**config.mk**
```make
export PLATFORM = asap7
export DESIGN_NAME = if_prefetch_stage
export DESIGN_NICKNAME = d
export VERILOG_FILES = /design/src/rtl/if_prefetch_stage.sv
export SDC_FILE = /design/constraint.sdc
export NUM_CORES = 1
export LEC_CHECK = 0
export BUFFER_PORTS_ARGS = -buffer_cell BUFx2_ASAP7_75t_R
export CAP_MARGIN = 10
export CORE_AREA = 1 1 21.3 21.5
export CORNER = WC
export DETAILED_ROUTE_END_ITERATION = 10
export DIE_AREA = 0 0 22.3 22.5
export PLACE_DENSITY_LB_ADDON = 0.05
export SYNTH_ARGS = -nofsm -noshare
export SYNTH_HDL_FRONTEND = slang
export SYNTH_SLANG_ARGS = --single-unit
```
**constraint.sdc**
```tcl
# times in ps, capacitances in fF
create_clock -name clk -period 1430 [get_ports clk]
set_clock_uncertainty 20 [all_clocks]
set_input_delay 0 -clock clk [delete_from_list [all_inputs] [get_ports clk]]
set_output_delay 0 -clock clk [all_outputs]
set_load 2 [all_outputs]
```
**src/rtl/if_prefetch_stage.sv**
```systemverilog
// if_prefetch_stage: streams sequential instruction reads into a small
// prefetch FIFO and hands {pc, instr} pairs to decode. A branch redirect
// flushes the FIFO; a read still in flight at redirect time is completed
// and its data thrown away before the new target is requested.
module if_prefetch_stage #(
    parameter int                 BITSIZE    = 32,
    parameter int                 FIFO_DEPTH = 4,
    parameter logic [BITSIZE-1:0] RESET_PC   = '0
) (
    input  logic               clk,
    input  logic               resetn_i,
    input  logic               ID_IF_get_i,
    output logic               IF_ID_give_o,
    output logic [31:0]        IF_ID_instr_o,
    output logic [BITSIZE-1:0] IF_ID_pc_o,
    output logic [BITSIZE-1:0] MEM_addr_o,
    output logic               MEM_read_o,
    input  logic [31:0]        MEM_data_i,
    input  logic               MEM_valid_i,
    input  logic [BITSIZE-1:0] pc_i,
    input  logic               branch_taken_i
);

    localparam int               PTR_W   = $clog2(FIFO_DEPTH);
    localparam int               CNT_W   = $clog2(FIFO_DEPTH) + 1;
    localparam logic [CNT_W-1:0] DEPTH_C = CNT_W'(FIFO_DEPTH);

    // IDLE: no request (FIFO full); REQ: fetching for the FIFO;
    // DROP: waiting out a request made stale by a redirect.
    typedef enum logic [1:0] {IDLE, REQ, DROP} fsm_t;

    fsm_t               fsm, fsm_nxt;
    logic [BITSIZE-1:0] req_pc, req_pc_nxt;
    logic [BITSIZE-1:0] fetch_pc, fetch_pc_nxt;
    logic [BITSIZE-1:0] pc_mem    [FIFO_DEPTH];
    logic [31:0]        instr_mem [FIFO_DEPTH];
    logic [PTR_W-1:0]   wr_ptr, rd_ptr;
    logic [CNT_W-1:0]   count, count_nxt;
    logic               complete, pop, push, flush, space;

    // Sequential next address; wraps modulo 2^BITSIZE.
    function automatic logic [BITSIZE-1:0] pc_plus4(input logic [BITSIZE-1:0] pc);
        return pc + BITSIZE'(4);
    endfunction

    assign MEM_read_o    = (fsm != IDLE);
    assign MEM_addr_o    = req_pc;
    assign IF_ID_give_o  = (count != '0);
    // Head is forced to zero while empty so the outputs are clean out of reset
    // without resetting the storage array.
    assign IF_ID_pc_o    = IF_ID_give_o ? pc_mem[rd_ptr]    : '0;
    assign IF_ID_instr_o = IF_ID_give_o ? instr_mem[rd_ptr] : '0;

    // FIFO events this cycle and the occupancy they leave behind.
    always_comb begin
        complete = MEM_read_o & MEM_valid_i;
        flush    = branch_taken_i;
        pop      = IF_ID_give_o & ID_IF_get_i & ~branch_taken_i;
        push     = (fsm == REQ) & complete & ~branch_taken_i;
        if (flush) begin
            count_nxt = '0;
        end else begin
            count_nxt = count + CNT_W'(push) - CNT_W'(pop);
        end
        space = (count_nxt < DEPTH_C);
    end

    // Fetch control: next state, next request address and next fetch address.
    always_comb begin
        fsm_nxt      = fsm;
        req_pc_nxt   = req_pc;
        fetch_pc_nxt = fetch_pc;
        case (fsm)
            IDLE: begin
                if (branch_taken_i) begin
                    fetch_pc_nxt = pc_i;
                    req_pc_nxt   = pc_i;
                    fsm_nxt      = REQ;
                end else if (space) begin
                    req_pc_nxt = fetch_pc;
                    fsm_nxt    = REQ;
                end
            end
            REQ: begin
                if (branch_taken_i) begin
                    fetch_pc_nxt = pc_i;
                    if (complete) begin
                        req_pc_nxt = pc_i;
                    end else begin
                        fsm_nxt = DROP;
                    end
                end else if (complete) begin
                    fetch_pc_nxt = pc_plus4(req_pc);
                    if (space) begin
                        req_pc_nxt = pc_plus4(req_pc);
                    end else begin
                        fsm_nxt = IDLE;
                    end
                end
            end
            DROP: begin
                if (branch_taken_i) begin
                    fetch_pc_nxt = pc_i;
                end
                if (complete) begin
                    req_pc_nxt = branch_taken_i ? pc_i : fetch_pc;
                    fsm_nxt    = REQ;
                end
            end
            default: fsm_nxt = IDLE;
        endcase
    end

    // Control state and FIFO bookkeeping; reset abandons any open request.
    always_ff @(posedge clk or negedge resetn_i) begin
        if (!resetn_i) begin
            fsm      <= IDLE;
            req_pc   <= RESET_PC;
            fetch_pc <= RESET_PC;
            count    <= '0;
            wr_ptr   <= '0;
            rd_ptr   <= '0;
        end else begin
            fsm      <= fsm_nxt;
            req_pc   <= req_pc_nxt;
            fetch_pc <= fetch_pc_nxt;
            count    <= count_nxt;
            if (flush) begin
                wr_ptr <= '0;
                rd_ptr <= '0;
            end else begin
                if (push) wr_ptr <= wr_ptr + PTR_W'(1);
                if (pop)  rd_ptr <= rd_ptr + PTR_W'(1);
            end
        end
    end

    // FIFO storage: data only, never reset.
    always_ff @(posedge clk) begin
        if (push) begin
            pc_mem[wr_ptr]    <= req_pc;
            instr_mem[wr_ptr] <= MEM_data_i;
        end
    end

endmodule

```
==> summary.md, run 1 <==
| Metric | Value |
|---|---|
| Status | finished, final reports clean |
| Rel. slew slack | 0.124 |
| Vias after detailed routing | 19200 |
| Post-Synthesis Cells | 1878 |
| Synth Flop Type | DFFHQNx1 |
| Max Fanout on Critical Path | 68 |
| Ys async rst share | 0.222 |
| Worst path required time | 1546 ps |
| Most frequent cells in the layout | BUFx2 (645), NAND2x1 (295), DFFHQNx1 (256), OA21x2 (218), INVx1 (181) |
| Drt total wl | 5680 µm |
| Setup TNS | 0 ps |
| Final HPWL DP | 3270 µm |
| Setup Viol. Count Final | 0 |
| Routed length per instance | 2.15 µm |
| Post-route total power | 1.24 mW |
| Max-Cap Viols | 0 |
| Static Leak | 3360 nW |
| Cell taking the most area after synthesis | DFFHQNx1 |
| Port Buffers | 166 |
| Post-CTS setup buffers | 0 |
| Die ar. | 502 µm² |
| Final Cell Area | 296 µm² |
| Most common cell after layout, fill and taps aside | BUFx2 |
| Placement Rows | 75 |
| Die boundary height | 22.5 µm |
| Vias per cell | 7.26 |
| Tot GR Track Use | 0.135 |
| Drt drc | 0 |
| # nets final | 2534 |
| Routability congestion estimate | 0.581 |
| P per Cell Area | 4180 mW/mm² |
| Top cell type's share of synthesized area | 0.307 |
| Drt first pass iters | 4 |
| Final slew viol count | 0 |
| Area Overhead vs Synth | 21.5% |
| Root buffer selected by CTS | BUFx4 |
| Compound-Gate Fraction of Synth Area | 0.277 |
| Fillers | 2102 |
| M4 WL | 616 µm |
| Syn Area/Cell | 0.130 µm² |
| First-pass GRT wire length | 8910 µm |
| Register area share after synthesis | 0.420 |
| I/O pin cnt | 167 |
| M3 WL | 2790 µm |
| Fin. Hold Viols | 0 |
| Adder-cell share of the synthesized area | 0.00138 |
| Number of global-route vias before repair | 17700 |
| Largest net degree at the start of global routing | 106 |
| Final period util | 0.685 |
| Non-Filler Instances | 2648 |
| Share of cells above drive strength 1 | 0.486 |
| Post-layout min period | 980 ps |
| Antenna Cells | 0 |
| Die Wd | 22.3 µm |
| Number of warnings issued by yosys | 1 |
| CP Class | reg2reg |
| Clock sinks | 329 |
| Highest Signal Layer | M5 |
| Placed inst area | 252 µm² |
| Post-synthesis xor/xnor area fraction | 0.00928 |
| CTS H-tree depth | 2 |
| Post-synthesis simple-gate area fraction | 0.203 |
| Mapped Area | 243 µm² |
| CTS Buf Count | 42 |
| Yosys cell types | 43 |
| Clk pin slew, worst setup/hold paths | 24 ps |
| Synth area leaders | DFFHQNx1 (31%), DFFASRHQNx1 (11%), NAND2x1 (11%), OA21x2 (9.1%), OA211x2 (7.0%) |
| GRT Residual Overflow | 0 |
| #FFs+latches synth | 329 |
| M2 wire length | 2100 µm |
| RSZ-0062 raised after global routing | no |
| Max Fclk | 1020 MHz |
| CTS tree | done |
| Remaining antenna violation count | 0 |
| CORE AREA | 410 µm² |
| Hold-fix buffers at CTS | 441 |
| Placed cell count | 2114 |
| R2R Setup Slk | 450 ps |
| Critical Path AT | 1096 ps |
| Starting Density | 0.594 |
| Worst Tran Pin Value | 280 ps |
| HP Class | in2async |
| Largest family of logic cells by synthesized area | compound AO/OA/AOI/OAI gates |
| Worst-Skew Late Latency | 150 ps |
| DRT iter0 DRCs | 432 |
| Clk buf depth | 3 |
| Max VDD drop | 0.00143 V |
| CP Capture Type | flop |
| Crit start category | flop |
==> cell type report <==
class                      instances  area (µm²)  area share
sequential                       329         102       0.346
inverter                         182        8.00      0.0271
tap                              150        4.37      0.0148
timing repair buffer             644        47.7       0.161
tie                               73        3.19      0.0108
clock buffer                      74        10.5      0.0354
clock inverter                     4       0.233    0.000789
multi-input combinational       1192         119       0.404
==> metal layers <==
metal  track usage  up-vias
M3           0.280     1273
M4          0.0274      176
M7               0        -
M6               0        0
M1               -     7356
M5          0.0314        0
M2           0.316    10400
==> sequential cells by signal (all words and copies together), names as in the netlist <==
| signal | cells |
|---|---|
| pc_mem | 128 |
| wr_ptr | 2 |
| count | 3 |
| fetch_pc | 32 |
| MEM_addr_o | 32 |
| instr_mem | 128 |
| rd_ptr | 2 |
| fsm | 2 |
==> Yosys cell counts (32+ instances only) <==
library cell,number
AND2x2,85
OA211x2,146
OA21x2,218
NOR2x1,87
DFFASRHQNx1,73
AO21x1,169
NAND2x1,295
BUFx2,143
INVx1,181
OR3x1,32
DFFHQNx1,256
==> logic make-up (layout without fill, tap and decap cells) <==
group,count (synthesis),count (layout)
AO/OA/AOI/OAI,624,624
XOR/XNOR,14,14
AND/OR/NAND/NOR,552,552
other,1,73
flip-flops,329,329
buffers and inverters,356,904
adder cells (fa/ha/maj),2,2
==> metrics by stage <==
step / setup slack [ps] / hold slack (ps) / util
6_report: 450 / 5.82 / 0.721
2_1_floorplan: 678 / -48.2 / -
4_1_cts: 443 / -76.0 / 0.719
3_5_place_dp: 476 / 21.5 / 0.614
3_3_place_gp: 489 / 21.0 / 0.614
5_1_grt: 424 / 1.30 / 0.721
==> power by group <==
part / leakage [nW] / total (mW) / internal [mW] / switching, mW
Clock: 191 / 0.183 / 0.105 / 0.0773
Combinational: 2230 / 0.573 / 0.312 / 0.259
Sequential: 936 / 0.481 / 0.396 / 0.0840
==> final timing paths <==
path | startpoint | to | cells past startpoint
setup / recovery | count[2] | MEM_addr_o[10] | 14
hold / removal | resetn_i | fetch_pc[8] | 8
setup reg to reg | count[2] | MEM_addr_o[10] | 14
hold reg to reg | fetch_pc[17] | fetch_pc[17] | 1
max in group asynchronous | resetn_i | MEM_addr_o[6] | 7
min in group clk | branch_taken_i | count[2] | 5
==> critical path, stage by stage, from the launching register on <==
cell	delay, ps
DFFASRHQNx1	114
NAND3x1	36
BUFx5	88
NAND2x1	41
XOR2x2	55
OR3x1	52
FAx1	53
XOR2x2	53
OR4x1	106
NAND2x1	116
BUFx3	96
AO21x1	42
BUFx2	30
OAI22x1	16
BUFx2	41
Power figures use the tool's default switching activity.
==> run 2: changes to the inputs <==
--- a/config.mk
+++ b/config.mk
@@ -5,12 +5,13 @@
 export SDC_FILE = /design/constraint.sdc
 export NUM_CORES = 1
 export LEC_CHECK = 0
+export ABC_AREA = 1
 export BUFFER_PORTS_ARGS = -buffer_cell BUFx2_ASAP7_75t_R
 export CAP_MARGIN = 10
-export CORE_AREA = 1 1 21.3 21.5
+export CORE_AREA = 1 1 20.9 21.1
 export CORNER = WC
 export DETAILED_ROUTE_END_ITERATION = 10
-export DIE_AREA = 0 0 22.3 22.5
+export DIE_AREA = 0 0 21.9 22.1
 export PLACE_DENSITY_LB_ADDON = 0.05
 export SYNTH_ARGS = -nofsm -noshare
 export SYNTH_HDL_FRONTEND = slang
==> constraint.sdc (replaced) <==
# times in ps, capacitances in fF
create_clock -name clk -period 910 [get_ports clk]
set_clock_uncertainty 20 [all_clocks]
set_input_delay 0 -clock clk [delete_from_list [all_inputs] [get_ports clk]]
set_output_delay 0 -clock clk [all_outputs]
set_load 2 [all_outputs]
==> run 2 against run 1 <==
  * Cell area shrank 3.3%
  * Area after synthesis down 3.9%
  * Clock-buffer cell count shrank 3
  * Sequential power up 43%
  * Worst hold slack better by 2.5 ps
  * Clock power is 51% higher
  * Wire length fell by 8.9%
  * Via count shrank 7.5%
  * Register-to-register slack got worse by 410 ps
  * Critical path type unchanged
  * Largest power group unchanged
==> summary.md, run 2 <==
| Metric | Value |
|---|---|
| Status | finished, final reports clean |
| Synth area leaders | DFFHQNx1 (32%), AO21x1 (20%), NOR2x1 (12%), DFFASRHQNx1 (12%), AOI21x1 (6.4%) |
| First-pass GRT wire length | 8160 µm (-8.5%) |
| Final core occ | 0.720 (-0.000844) |
| Ys async rst share | 0.222 (unchanged) |
| Post-synthesis simple-gate area fraction | 0.180 (-0.0231) |
| Most frequent cells in the layout | BUFx2 (637), AO21x1 (547), NOR2x1 (325), DFFHQNx1 (256), AOI21x1 (129) |
| Vias per cell | 6.94 (-4.4%) |
| Compound-Gate Fraction of Synth Area | 0.299 (+0.0223) |
| Antenna Cells | 0 (unchanged) |
| Drt drc | 0 (unchanged) |
| Die boundary height | 22.1 µm (-1.8%) |
| Tot GR Track Use | 0.128 (-0.00675) |
| CP Class | reg2reg |
| Setup TNS | 0 ps (unchanged) |
| Worst Tran Pin Value | 259 ps (-21.6 ps) |
| I/O pin cnt | 167 (unchanged) |
| Cell taking the most area after synthesis | DFFHQNx1 |
| Drt total wl | 5170 µm (-8.9%) |
| Final worst slack | 38.6 ps (-411 ps) |
| Fillers | 2048 (-2.6%) |
| Post-route total power | 1.82 mW (+47%) |
| Rel. slew slack | 0.191 (+0.0675) |
| Largest net degree at the start of global routing | 87 (-18%) |
| Max-Cap Viols | 0 (unchanged) |
| Static Leak | 3220 nW (-4.1%) |
| Final HPWL DP | 3040 µm (-7.1%) |
| Number of warnings issued by yosys | 1 (unchanged) |
| Vias after detailed routing | 17800 (-7.5%) |
| Post-Synthesis Cells | 1761 (-6.2%) |
| Die ar. | 484 µm² (-3.5%) |
| P per Cell Area | 6360 mW/mm² (+52%) |
| Adder-cell share of the synthesized area | 0.000873 (-0.000505) |
| Critical Path AT | 963 ps (-133 ps) |
| Drt first pass iters | 4 (unchanged) |
| # nets final | 2452 (-3.2%) |
| Remaining antenna violation count | 0 (unchanged) |
| Largest family of logic cells by synthesized area | compound AO/OA/AOI/OAI gates |
| Biggest regs | instr_mem (128), pc_mem (128) |
| Most common cell after layout, fill and taps aside | BUFx2 |
| Worst-Skew Late Latency | 147 ps (-3 ps) |
| CP Capture Type | flop |
| RSZ-0062 raised after global routing | no |
| Fin. Hold Viols | 0 (unchanged) |
| CTS H-tree depth | 2 (unchanged) |
| HP Class | in2reg |
| Yosys cell types | 41 (-4.7%) |
| Max Fanout on Critical Path | 25 (-63%) |
| Syn Area/Cell | 0.133 µm² (+2.5%) |
| Routability congestion estimate | 0.539 (-7.3%) |
| Max VDD drop | 0.00249 V (+74%) |
| Number of global-route vias before repair | 16700 (-5.5%) |
| Clk pin slew, worst setup/hold paths | 23 ps (about the same) |
| Post-CTS setup buffers | 0 (unchanged) |
| DRT iter0 DRCs | 336 (-22%) |
| Final period util | 0.958 (+0.272) |
| CORE AREA | 397 µm² (-3.2%) |
| CTS tree | done |
| GRT Residual Overflow | 0 (unchanged) |
| Register area share after synthesis | 0.437 (+0.0171) |
| Post-layout min period | 871 ps (-109 ps) |
| Clk buf depth | 3 (unchanged) |
| Hold-fix buffers at CTS | 425 (-3.6%) |
| #FFs+latches synth | 329 (unchanged) |
| Top cell type's share of synthesized area | 0.319 (+0.0125) |
| Worst path required time | 1001 ps (-545 ps) |
| Post-synthesis xor/xnor area fraction | 0.00972 (+0.000441) |
| Max Fclk | 1150 MHz (+12%) |
| Crit start category | flop |
| Final slew viol count | 0 (unchanged) |
| Die Wd | 21.9 µm (-1.8%) |
| Routed length per instance | 2.02 µm (-5.9%) |
| Mapped Area | 234 µm² (-3.9%) |
| Setup Viol. Count Final | 0 (unchanged) |
| Worst slack, placed | 115 ps (-361 ps) |
| Register area | 102 µm² (unchanged) |
| Starting Density | 0.589 (-0.00455) |
| Share of cells above drive strength 1 | 0.329 (-0.157) |
| Area Overhead vs Synth | 22.3% |
| Footprint of the multi-input gates | 115 µm² (-4.1%) |
| Placement Rows | 74 (-1.3%) |
| CTS Buf Count | 42 (unchanged) |
| Clock sinks | 329 (unchanged) |
| Root buffer selected by CTS | BUFx4 |
| Post-synth top cells | AO21x1 (547), NOR2x1 (325), DFFHQNx1 (256) |
| Port Buffers | 166 (unchanged) |
| Synth Flop Type | DFFHQNx1 |
| Most common cell in the netlist | AO21x1 |
[run 2: cell types whose count changed after synthesis, sizes merged, moves of 13 or more]
cell	previous run	this run
OA211	146	1
AND2	85	29
OAI22	18	5
AND3	8	36
BUF	174	132
OAI21	19	33
AO21	169	548
OA21	218	11
OR3	32	3
NAND2	295	56
OR4	17	0
AOI21	8	129
INV	182	86
NOR2	87	329
[run 2: layer usage]
| metal | global-route usage | routed length, µm | vias to the layer above |
|---|---|---|---|
| M3 | 0.271 | 2580 | 996 |
| M5 | 0.0273 | 138 | 0 |
| M2 | 0.297 | 1960 | 9590 |
| M7 | 0 | 0 | - |
| M1 | - | - | 7058 |
| M4 | 0.0258 | 496 | 149 |
| M6 | 0 | 0 | 0 |
[run 2: worst paths after layout]
check | depth (start not counted) | slack, ps | from | end
min reg2reg | 3 | 83 | fetch_pc[26] | fetch_pc[26]
min | 9 | 8 | MEM_valid_i | fsm[1]
min in group asynchronous | 8 | 16 | resetn_i | fetch_pc[1]
max | 17 | 39 | fsm[1] | MEM_addr_o[22]
max in group asynchronous | 7 | 766 | resetn_i | MEM_addr_o[16]
max reg2reg | 17 | 39 | fsm[1] | MEM_addr_o[22]
[run 2: layout make-up]
type	count	area share
well taps	148	0.0151
clock inverters	5	0.00117
clock buffers	71	0.0348
multi-input cells	1213	0.401
repair buffers	637	0.165
flip-flops and latches	329	0.358
inverters	86	0.0144
tie cells	73	0.0112
[run 2: per-stage QoR]
stage,instances,hold WS (ps),area [µm²]
final,2562,8.29,286
after global routing,2562,-0.340,286
after CTS,2541,-93.0,284
after detailed placement,2040,24.5,243
after global placement,2040,23.4,243
after floorplan,1833,-48.2,237
[run 2: power by group]
part           total (mW)  switching [mW]  internal (mW)  leakage [nW]
logic               0.853           0.438          0.413          2030
registers           0.689          0.0993          0.588          1000
clock network       0.276           0.119          0.157           182
total                1.82           0.656           1.16          3220
[run 2: logic make-up (layout without fill, tap and decap cells)]
| logic type | count (synthesis) | after routing |
|---|---|---|
| AO/OA/AOI/OAI | 735 | 735 |
| adder cells (fa/ha/maj) | 1 | 1 |
| flip-flops | 329 | 329 |
| other | 1 | 73 |
| buffers and inverters | 218 | 799 |
| XOR/XNOR | 14 | 14 |
| AND/OR/NAND/NOR | 463 | 463 |
[run 2: worst max-delay path, stage by stage, from the launching register on]
cell and delay (ps):
DFFASRHQNx1 127, INVx2 44, NOR2x2 25, AND3x4 46, BUFx2 38, NOR2x1 29, AND2x4 38, INVx1 20
AO21x2 46, FAx1 43, XNOR2x1 53, AND2x4 39, OAI21x1 21, NAND2x2 65, BUFx5 90, NAND2x1 29
OAI21x1 16, BUFx2 33
==> run 3: changes to the inputs <==
--- a/config.mk
+++ b/config.mk
@@ -10,6 +10,7 @@
 export CAP_MARGIN = 10
 export CORE_AREA = 1 1 20.9 21.1
 export CORNER = WC
+export CTS_BUF_LIST = BUFx4_ASAP7_75t_R BUFx8_ASAP7_75t_R
 export DETAILED_ROUTE_END_ITERATION = 10
 export DIE_AREA = 0 0 21.9 22.1
 export PLACE_DENSITY_LB_ADDON = 0.05
==> run 3 against run 2 <==
  * Utilization rose by 0.19 points
  * Clock-buffer cell count is 1 lower
  * Combinational power about the same
  * Non-clock buffer count increased by 1
  * Cell count about the same
  * First-iteration DRC count up 5.4%
  * Fmax is 2.3% higher
  * Critical path depth did not move
  * Cell area up 0.26%
  * Global-route usage is essentially flat
==> summary.md, run 3 (synthesized netlist as in run 2, its figures left out) <==
| Metric | Value |
|---|---|
| Max VDD drop | 0.00252 V (+1.0%) |
| Final slew viol count | 0 (unchanged) |
| Drt first pass iters | 4 (unchanged) |
| Max Fclk | 1170 MHz (+2.3%) |
| Clk pin slew, worst setup/hold paths | 23 ps (about the same) |
| Max Fanout on Critical Path | 25 (unchanged) |
| Starting Density | 0.589 (unchanged) |
| Placement Rows | 74 (unchanged) |
| Critical Path Start | fsm[1] |
| Area Overhead vs Synth | 22.6% |
| Hold path endpoint | wr_ptr[1] |
| Hold Crit Start | branch_taken_i |
| R2r endpoint | MEM_addr_o[22] |
| Setup Viol. Count Final | 0 (unchanged) |
| Root buffer selected by CTS | BUFx4 |
| Antenna Cells | 0 (unchanged) |
| Clk buf depth | 3 (unchanged) |
| Non-Filler Instances | 2563 (+0.039%) |
| Reg2Reg Depth | 17 (unchanged) |
| DRT iter0 DRCs | 354 (+5.4%) |
| Final core occ | 0.722 (+0.00187) |
| R2R Setup Slk | 58 ps (+20 ps) |
| Most frequent cells in the layout | BUFx2 (620), AO21x1 (547), NOR2x1 (325), DFFHQNx1 (256), AOI21x1 (129) |
| Remaining antenna violation count | 0 (unchanged) |
| WHS | 7.84 ps (-0.444 ps) |
| Clock sinks | 329 (unchanged) |
| Worst reg2reg path startpoint | fsm[1] |
| Vias per cell | 6.95 (about the same) |
| # nets final | 2453 (+0.041%) |
| I/O pin cnt | 167 (unchanged) |
| Die boundary height | 22.1 µm (unchanged) |
| Post-CTS setup buffers | 0 (unchanged) |
| GRT Residual Overflow | 0 (unchanged) |
| Number of global-route vias before repair | 16700 (+0.078%) |
| Placed inst area | 243 µm² (unchanged) |
| Critical Path AT | 942 ps (-20 ps) |
| Placed cell count | 2040 (unchanged) |
| P per Cell Area | 6390 mW/mm² (+0.62%) |
| Share of cells above drive strength 1 | 0.329 (about the same) |
| Worst-Skew Late Latency | 147 ps (about the same) |
| CP Class | reg2reg |
| Worst slack, placed | 115 ps (unchanged) |
| Routed length per instance | 2.02 µm (+0.13%) |
| HP Class | in2reg |
| Port Buffers | 166 (unchanged) |
| Most common cell after layout, fill and taps aside | BUFx2 |
| Drt total wl | 5180 µm (+0.17%) |
| Static Leak | 3230 nW (+0.50%) |
| Drt drc | 0 (unchanged) |
| Final period util | 0.936 (-0.0217) |
| CTS Buf Count | 42 (unchanged) |
| Largest net degree at the start of global routing | 87 (unchanged) |
| Setup TNS | 0 ps (unchanged) |
| RSZ-0062 raised after global routing | no |
| Fin. Hold Viols | 0 (unchanged) |
| Tot GR Track Use | 0.127 (-0.000291) |
| Biggest regs | instr_mem (128), pc_mem (128) |
| Post-layout min period | 852 ps (-19.8 ps) |
| CTS H-tree depth | 2 (unchanged) |
| Rel. slew slack | 0.184 (-0.00706) |
| Hold Path Stages | 7 (-2) |
| Status | finished, final reports clean |
| Worst path required time | 1001 ps (about the same) |
| Die Wd | 21.9 µm (unchanged) |
| Final HPWL DP | 3040 µm (unchanged) |
| Worst Tran Pin Value | 261 ps (+2.26 ps) |
| Vias after detailed routing | 17800 (+0.13%) |
| Die ar. | 484 µm² (unchanged) |
| Final worst slack | 58.4 ps (+19.8 ps) |
| CORE AREA | 397 µm² (unchanged) |
| Final Cell Area | 287 µm² (+0.26%) |
| First-pass GRT wire length | 8150 µm (-0.13%) |
| Max-Cap Viols | 0 (unchanged) |
| CTS tree | done |
| CP Capture Type | flop |
| Post-route total power | 1.83 mW (+0.88%) |
| Routability congestion estimate | 0.539 (unchanged) |
| Crit start category | flop |
==> run 3: area by class of cell <==
type                            instances  area, µm²
Multi-Input combinational cell       1213        115
Fill cell                            2039        110
Sequential cell                       329        102
Timing Repair Buffer                  638       47.3
Clock buffer                           70       10.6
Tap cell                              148       4.32
Inverter                               86       4.11
Tie cell                               73       3.19
Clock inverter                          6      0.394
==> run 3: worst max-delay path by stage <==
| stage | cells after the start | slack [ps] | endpoint |
|---|---|---|---|
| after floorplan | 15 | 216 | MEM_addr_o[8] |
| after global placement | 15 | 131 | MEM_addr_o[24] |
| after detailed placement | 15 | 115 | MEM_addr_o[22] |
| after CTS | 17 | 65 | MEM_addr_o[22] |
| after global routing | 17 | 31 | MEM_addr_o[22] |
| final | 17 | 58 | MEM_addr_o[22] |
==> run 3: metal layers <==
metal  track usage  up-vias  routed length, µm
M1               -     7061                  -
M2           0.296     9635               1960
M3           0.271      974               2590
M4          0.0249      147                486
M5          0.0278        0                145
M6               0        0                  0
M7               0        -                  0
==> run 3: report_power, final <==
| part | switching (mW) | internal (mW) | total (mW) | leakage [nW] |
|---|---|---|---|---|
| Clock | 0.118 | 0.172 | 0.291 | 198 |
| Sequential | 0.0993 | 0.588 | 0.689 | 1000 |
| Combinational | 0.439 | 0.414 | 0.854 | 2030 |
==> run 3: critical path, cell delays in order (launching register included) <==
cell,delay (ps)
DFFASRHQNx1,126
INVx2,44
NOR2x2,25
AND3x4,50
NOR2x1,17
BUFx2,33
AND2x4,32
INVx1,19
AO21x2,45
FAx1,42
XNOR2x1,52
AND2x4,39
OAI21x1,21
NAND2x2,65
BUFx5,90
NAND2x1,30
OAI21x1,16
BUFx2,33
==> run 3: timing repair <==
item | CTS | global route
endpoints found under the setup margin | 0 | 0
hold buffers | 424 | 23
endpoints found under the hold margin | 263 | 37
